File: config.mk
export PLATFORM = ihp-sg13g2
export DESIGN_NAME = mem_port_arbiter
export DESIGN_NICKNAME = d
export VERILOG_FILES = /design/src/rtl/mem_port_arbiter.sv
export SDC_FILE = /design/constraint.sdc
export NUM_CORES = 1
export LEC_CHECK = 0
export BUFFER_PORTS_ARGS = -buffer_cell sg13g2_buf_4
export CAP_MARGIN = 20
export CORE_MARGIN = 20
export CORE_UTILIZATION = 30
export DETAILED_ROUTE_END_ITERATION = 12
export PLACE_DENSITY = 0.88
export SLEW_MARGIN = 20
export SYNTH_ARGS = -nofsm -noshare
export SYNTH_HDL_FRONTEND = slang
export SYNTH_SLANG_ARGS = --single-unit
File: constraint.sdc
create_clock -name ACLK -period 2.8 [get_ports ACLK]
set_input_delay 0.28 -clock ACLK [delete_from_list [all_inputs] [get_ports ACLK]]
set_output_delay 0.28 -clock ACLK [all_outputs]
set_load 0.05 [all_outputs]
File: src/rtl/mem_port_arbiter.sv
// Two-requester arbiter for a single-port SRAM: round-robin grant, burst lock, tagged read return.
// Define ARB_FIXED_PRIO_EN to make m0 win every contention (lock is still honoured).
module mem_port_arbiter #(
    parameter int unsigned ADDR_BW = 32,
    parameter int unsigned DATA_BW = 32,
    parameter int unsigned STRB_BW = DATA_BW / 8,
    parameter int unsigned RD_LAT  = 1
) (
    input  logic               ACLK,
    input  logic               ARESET,
    input  logic               m0_req,
    input  logic               m0_we,
    input  logic [ADDR_BW-1:0] m0_addr,
    input  logic [DATA_BW-1:0] m0_wdata,
    input  logic [STRB_BW-1:0] m0_strb,
    input  logic               m0_lock,
    output logic               m0_gnt,
    output logic               m0_rvalid,
    output logic [DATA_BW-1:0] m0_rdata,
    input  logic               m1_req,
    input  logic               m1_we,
    input  logic [ADDR_BW-1:0] m1_addr,
    input  logic [DATA_BW-1:0] m1_wdata,
    input  logic [STRB_BW-1:0] m1_strb,
    input  logic               m1_lock,
    output logic               m1_gnt,
    output logic               m1_rvalid,
    output logic [DATA_BW-1:0] m1_rdata,
    output logic               mem_en,
    output logic               mem_we,
    output logic [ADDR_BW-1:0] mem_addr,
    output logic [DATA_BW-1:0] mem_wdata,
    output logic [STRB_BW-1:0] mem_strb,
    input  logic [DATA_BW-1:0] mem_rdata,
    output logic               o_busy
);

    logic              gnt0_c;
    logic              gnt1_c;
    logic              lock_q;
    logic              lock_d;
    logic              owner_q;
    logic              owner_d;
`ifndef ARB_FIXED_PRIO_EN
    logic              last_q;
    logic              last_d;
`endif
    logic [RD_LAT-1:0] vld_q;
    logic [RD_LAT-1:0] vld_d;
    logic [RD_LAT-1:0] id_q;
    logic [RD_LAT-1:0] id_d;
    logic              rd_push;
    logic              out_vld;
    logic              out_id;

    // Grant selection; requests are ignored while reset is asserted
    always_comb begin
        gnt0_c = 1'b0;
        gnt1_c = 1'b0;
        if (!ARESET) begin
            if (lock_q) begin
                if (owner_q) gnt1_c = m1_req;
                else         gnt0_c = m0_req;
            end else if (m0_req && m1_req) begin
`ifdef ARB_FIXED_PRIO_EN
                gnt0_c = 1'b1;
`else
                gnt0_c = last_q;
                gnt1_c = ~last_q;
`endif
            end else begin
                gnt0_c = m0_req;
                gnt1_c = m1_req;
            end
        end
    end

    assign m0_gnt = gnt0_c;
    assign m1_gnt = gnt1_c;

    // SRAM request mux, zero when idle
    always_comb begin
        mem_en    = gnt0_c | gnt1_c;
        mem_we    = 1'b0;
        mem_addr  = '0;
        mem_wdata = '0;
        mem_strb  = '0;
        if (gnt0_c) begin
            mem_we    = m0_we;
            mem_addr  = m0_addr;
            mem_wdata = m0_wdata;
            mem_strb  = m0_strb;
        end else if (gnt1_c) begin
            mem_we    = m1_we;
            mem_addr  = m1_addr;
            mem_wdata = m1_wdata;
            mem_strb  = m1_strb;
        end
    end

    assign rd_push = mem_en & ~mem_we;

    always_comb begin
        lock_d  = lock_q;
        owner_d = owner_q;
`ifndef ARB_FIXED_PRIO_EN
        last_d  = last_q;
`endif
        if (mem_en) begin
            lock_d  = gnt1_c ? m1_lock : m0_lock;
            owner_d = gnt1_c;
`ifndef ARB_FIXED_PRIO_EN
            last_d  = gnt1_c;
`endif
        end
        // Tag pipe: bit 0 is the newest read, bit RD_LAT-1 lines up with mem_rdata
        vld_d = RD_LAT'({vld_q, rd_push});
        id_d  = RD_LAT'({id_q, gnt1_c});
    end

    always_ff @(posedge ACLK or posedge ARESET) begin
        if (ARESET) begin
            lock_q  <= 1'b0;
            owner_q <= 1'b0;
`ifndef ARB_FIXED_PRIO_EN
            last_q  <= 1'b1;
`endif
            vld_q   <= '0;
            id_q    <= '0;
        end else begin
            lock_q  <= lock_d;
            owner_q <= owner_d;
`ifndef ARB_FIXED_PRIO_EN
            last_q  <= last_d;
`endif
            vld_q   <= vld_d;
            id_q    <= id_d;
        end
    end

    assign out_vld   = vld_q[RD_LAT-1];
    assign out_id    = id_q[RD_LAT-1];
    assign m0_rvalid = out_vld & ~out_id;
    assign m1_rvalid = out_vld & out_id;
    assign m0_rdata  = m0_rvalid ? mem_rdata : '0;
    assign m1_rdata  = m1_rvalid ? mem_rdata : '0;
    assign o_busy    = (|vld_q) | lock_q;

endmodule
==> results by stage <==
Outcome:
- The flow ran to the end, and the final reports show no timing, DRC or antenna violations.

Yosys:
- The yosys-reported design area after synthesis is 2447 um2.
- The number of warnings reported in the yosys synthesis log is 1.
- The mean post-synth cell area is 9.643 um2.
- The flop and latch count out of synthesis is 5.
- The mapped netlist covers 2449 um2.
- In the synthesized netlist the dominant register cell turns out to be dfrbpq_1.
- Sequential elements use 10.01% of the synthesized area.
- The number of library cell types mapped by synthesis is 15.
- In the post-synthesis netlist, the biggest area contributors are a22oi_1 (31%), and2_1 (24%), inv_1 (16%).
- The area share of the largest cell type after synthesis is 30.59%.
- Synthesis handed over a netlist of 254 instances.
- The cell taking the most area after synthesis is a22oi_1.
- Sorting the synthesized cells by how often they occur yields inv_1 (73), a22oi_1 (69), and2_1 (66), buf_1 (10), buf_2 (7).
- Synthesis produced a netlist with a net count of 430.
- Yosys instantiated no cell more often than inv_1.

Floorplan:
- The die covers 16990 um2.
- From bottom edge to top edge, the die measures 130.4 um.
- The core footprint is 7804 um2.
- The number of tap cells added at floorplan is 0.
- Pin placement for this block handled 315 I/O pins.
- The initial core utilization is 31.39%.
- The die is 130.4 um wide.
- The floorplan has 23 rows.

Route:
- The count of nets left with antenna violations once routing finished came out at 0.
- Wire segments on Metal4 add up to 969 um in the final route.
- The wire length per cell after detailed routing is 32.28 um.
- After detailed routing, the total wire length is 18630 um.
- The post-route DRC violation count is 0.
- The routed design uses 9028 um of Metal3 wire.
- Dividing the detail-routed via count by the number of cells gives 5.120.
- The routed via count is 2954.
- The first detailed-routing pass took 5 iterations.
- The detailed router finished its first iteration with 246 violations.
- For this block, wires on Metal2 add up to 8622 um.

STA:
- The number of hold violations in the final report is 0.
- Timing would allow up to 0.4765 GHz.
- Between clock sinks in the finished design, the worst skew comes to 1.922 ps.
- The number of max-fanout violations in the final report is 0.
- Setup repair after global routing left no endpoint under its margin.
- The post-layout minimum cycle time is 2099 ps.
- The final count of pins violating max slew is 0.
- In the post-route analysis, the smallest setup slack over all paths is 701.3 ps.
- The setup violation total in the final timing report is 0.
- Measured against its own limit, the worst slew margin works out to 83.85%.
- The final critical path takes up 74.95% of the cycle.
- The final total negative setup slack is 0 ps.
- At the pin with the least slew margin, the transition time is 404.8 ps.

Global route:
- In the global route stage, overall resource usage came out at 14.58%.
- The pin count of the biggest net entering global routing is 9.
- The total overflow left after global routing is 0.
- The first global-routing pass estimated 25880 um of wire.
- The number of antenna violations at the first check in global routing is 0.
- The via count of the first global-routing pass is 2990.

Job:
- The number of maximum-capacitance violations is 0.

Finish:
- Cells with a size suffix above 1 make up 54.94% of the layout.
- After filler insertion, the fill cell instance count of the layout stands at 250.
- The final layout net count is 754.
- The antenna cell count is 0.
- The area added between synthesis and finish is 184.7%.

Clocking:
- After clock tree synthesis, the repair step resized 0 gates.
- In this run the number of H-tree levels came out at 1.
- The number of buffers created by CTS is 3.
- The longest clock path from root to sink contains 2 buffers.
- Clock latency on the worst-skew pair, taken at its later pin, is 160 ps.
- The clock transition at the register clock pins on the worst setup and hold paths after CTS is 30 ps.
- The clock root buffer master is buf_4.
- Buffers added to address setup during post-CTS repair amount to 0.
- The number of clock sinks is 5.
- In this run, post-CTS hold repair placed 0 buffers.
- The CTS tree is done.

Setup path:
- The most numerous cell type found on the critical path is buf_1.
- The delay of the slowest critical-path stage is 360 ps.
- The critical path arrival is 1820 ps.
- The setup check on the worst reg-to-reg path leaves a slack of 1330 ps.
- Traced cell by cell, the critical path runs through nor2_1 > a221oi_1 > buf_1 > buf_1 > buf_1 > a22oi_1 > inv_1 > buf_4.
- The top fanout value on the critical path is 8.
- At the worst endpoint, the required time is 2520 ps.
- The type of element launching the critical path is a flip-flop.
- The slowest stage cell on the critical path is a221oi_1.
- The worst setup path is of the flip-flop to output pin kind.
- STA classifies the critical path endpoint as an output pin.

Power:
- For this design the ratio of total power to cell area is 233.7 nW/um2.
- The leakage power total is 156.7 nW.
- IR analysis of the VDD net gives a maximum drop of 5687 uV.

Placement:
- The routability congestion estimate is 0.6871.
- The half-perimeter wire length of the detailed placement result is 17490 um.
- The quantity of I/O buffers inserted on ports is 314.
- The pre-CTS worst setup slack is 898.7 ps.

Min path:
- The path category of the worst min-delay check is flip-flop to flip-flop.
-- state kept, by name (all words and copies together) (netlist names) --
signal and count:
id_q 1, owner_q 1, out_vld 1, last_q 1, lock_q 1
-- logic make-up (layout without fill, tap and decap cells) --
| group | count (synthesis) | count (layout) | synth area share [%] |
|---|---|---|---|
| buffers and inverters | 97 | 420 | 28.18 |
| and+or+nand+nor | 77 | 77 | 28.33 |
| AOI/OAI and AO/OA | 75 | 75 | 33.48 |
| DFF | 5 | 5 | 10.01 |
-- per-layer routing --
layer	GRT usage [%]	share of wire [%]	vias to the layer above
Metal1	-	-	1480
Metal2	34.11	46	1339
Metal3	24.30	48	133
Metal4	1.295	5.2	2
Metal5	0	0.038	-
-- stage by stage --
step	hold slack [ps]	utilization (%)	cell area, um2	power, W	std cells
3_3_place_gp	288.0	88.75	6926	0.001530	573
5_1_grt	300.8	89.37	6975	0.001700	577
4_1_cts	304.2	89.37	6975	0.001629	577
3_5_place_dp	295.1	88.75	6926	0.001565	573
2_1_floorplan	270.8	-	2449	0.0009806	254
6_report	305.6	89.37	6975	0.001630	577
-- final timing paths --
path	from	to	cells past startpoint
min in group asynchronous	ARESET	last_q	2
worst min register to register	last_q	last_q	1
worst max register to register	lock_q	out_vld	6
worst min-delay path	last_q	last_q	1
max in group asynchronous	ARESET	id_q	2
worst max-delay path	lock_q	mem_wdata[28]	8
-- where the power goes --
group / internal, W / total [W] / switching (W)
combinational: 0.000546 / 0.00142 / 0.000870
clock: 0.0000400 / 0.0000594 / 0.0000194
sequential: 0.000134 / 0.000154 / 0.0000199
total: 0.000720 / 0.00163 / 0.000909
-- worst max-delay path, delay by kind of cell (launching register included) --
kind                   cells  cell delay [ps]
AOI/OAI and AO/OA          2              480
and+or+nand+nor            1               80
buffers and inverters      5              810
DFF                        1              270
-- cells in the final DEF (no fill, tap or decap), drive strengths merged --
cell type | Yosys | routed
a21oi | 3 | 3
a221oi | 3 | 3
a22oi | 69 | 69
and2 | 66 | 66
buf | 24 | 346
dfrbpq | 5 | 5
inv | 73 | 74
nand2b | 2 | 2
nor2 | 3 | 3
nor2b | 2 | 2
nor3 | 1 | 1
or2 | 3 | 3
-- final cells by class --
| cell class | count | area, um2 | area share (%) |
|---|---|---|---|
| inverter | 73 | 397.4 | 5.697 |
| multi-input combinational | 152 | 1515 | 21.72 |
| clock inverter | 1 | 5.443 | 0.07804 |
| clock buffer | 3 | 43.55 | 0.6243 |
| timing repair buffer | 343 | 4768 | 68.37 |
| sequential | 5 | 244.9 | 3.512 |
(Power assumes the default switching activity.)
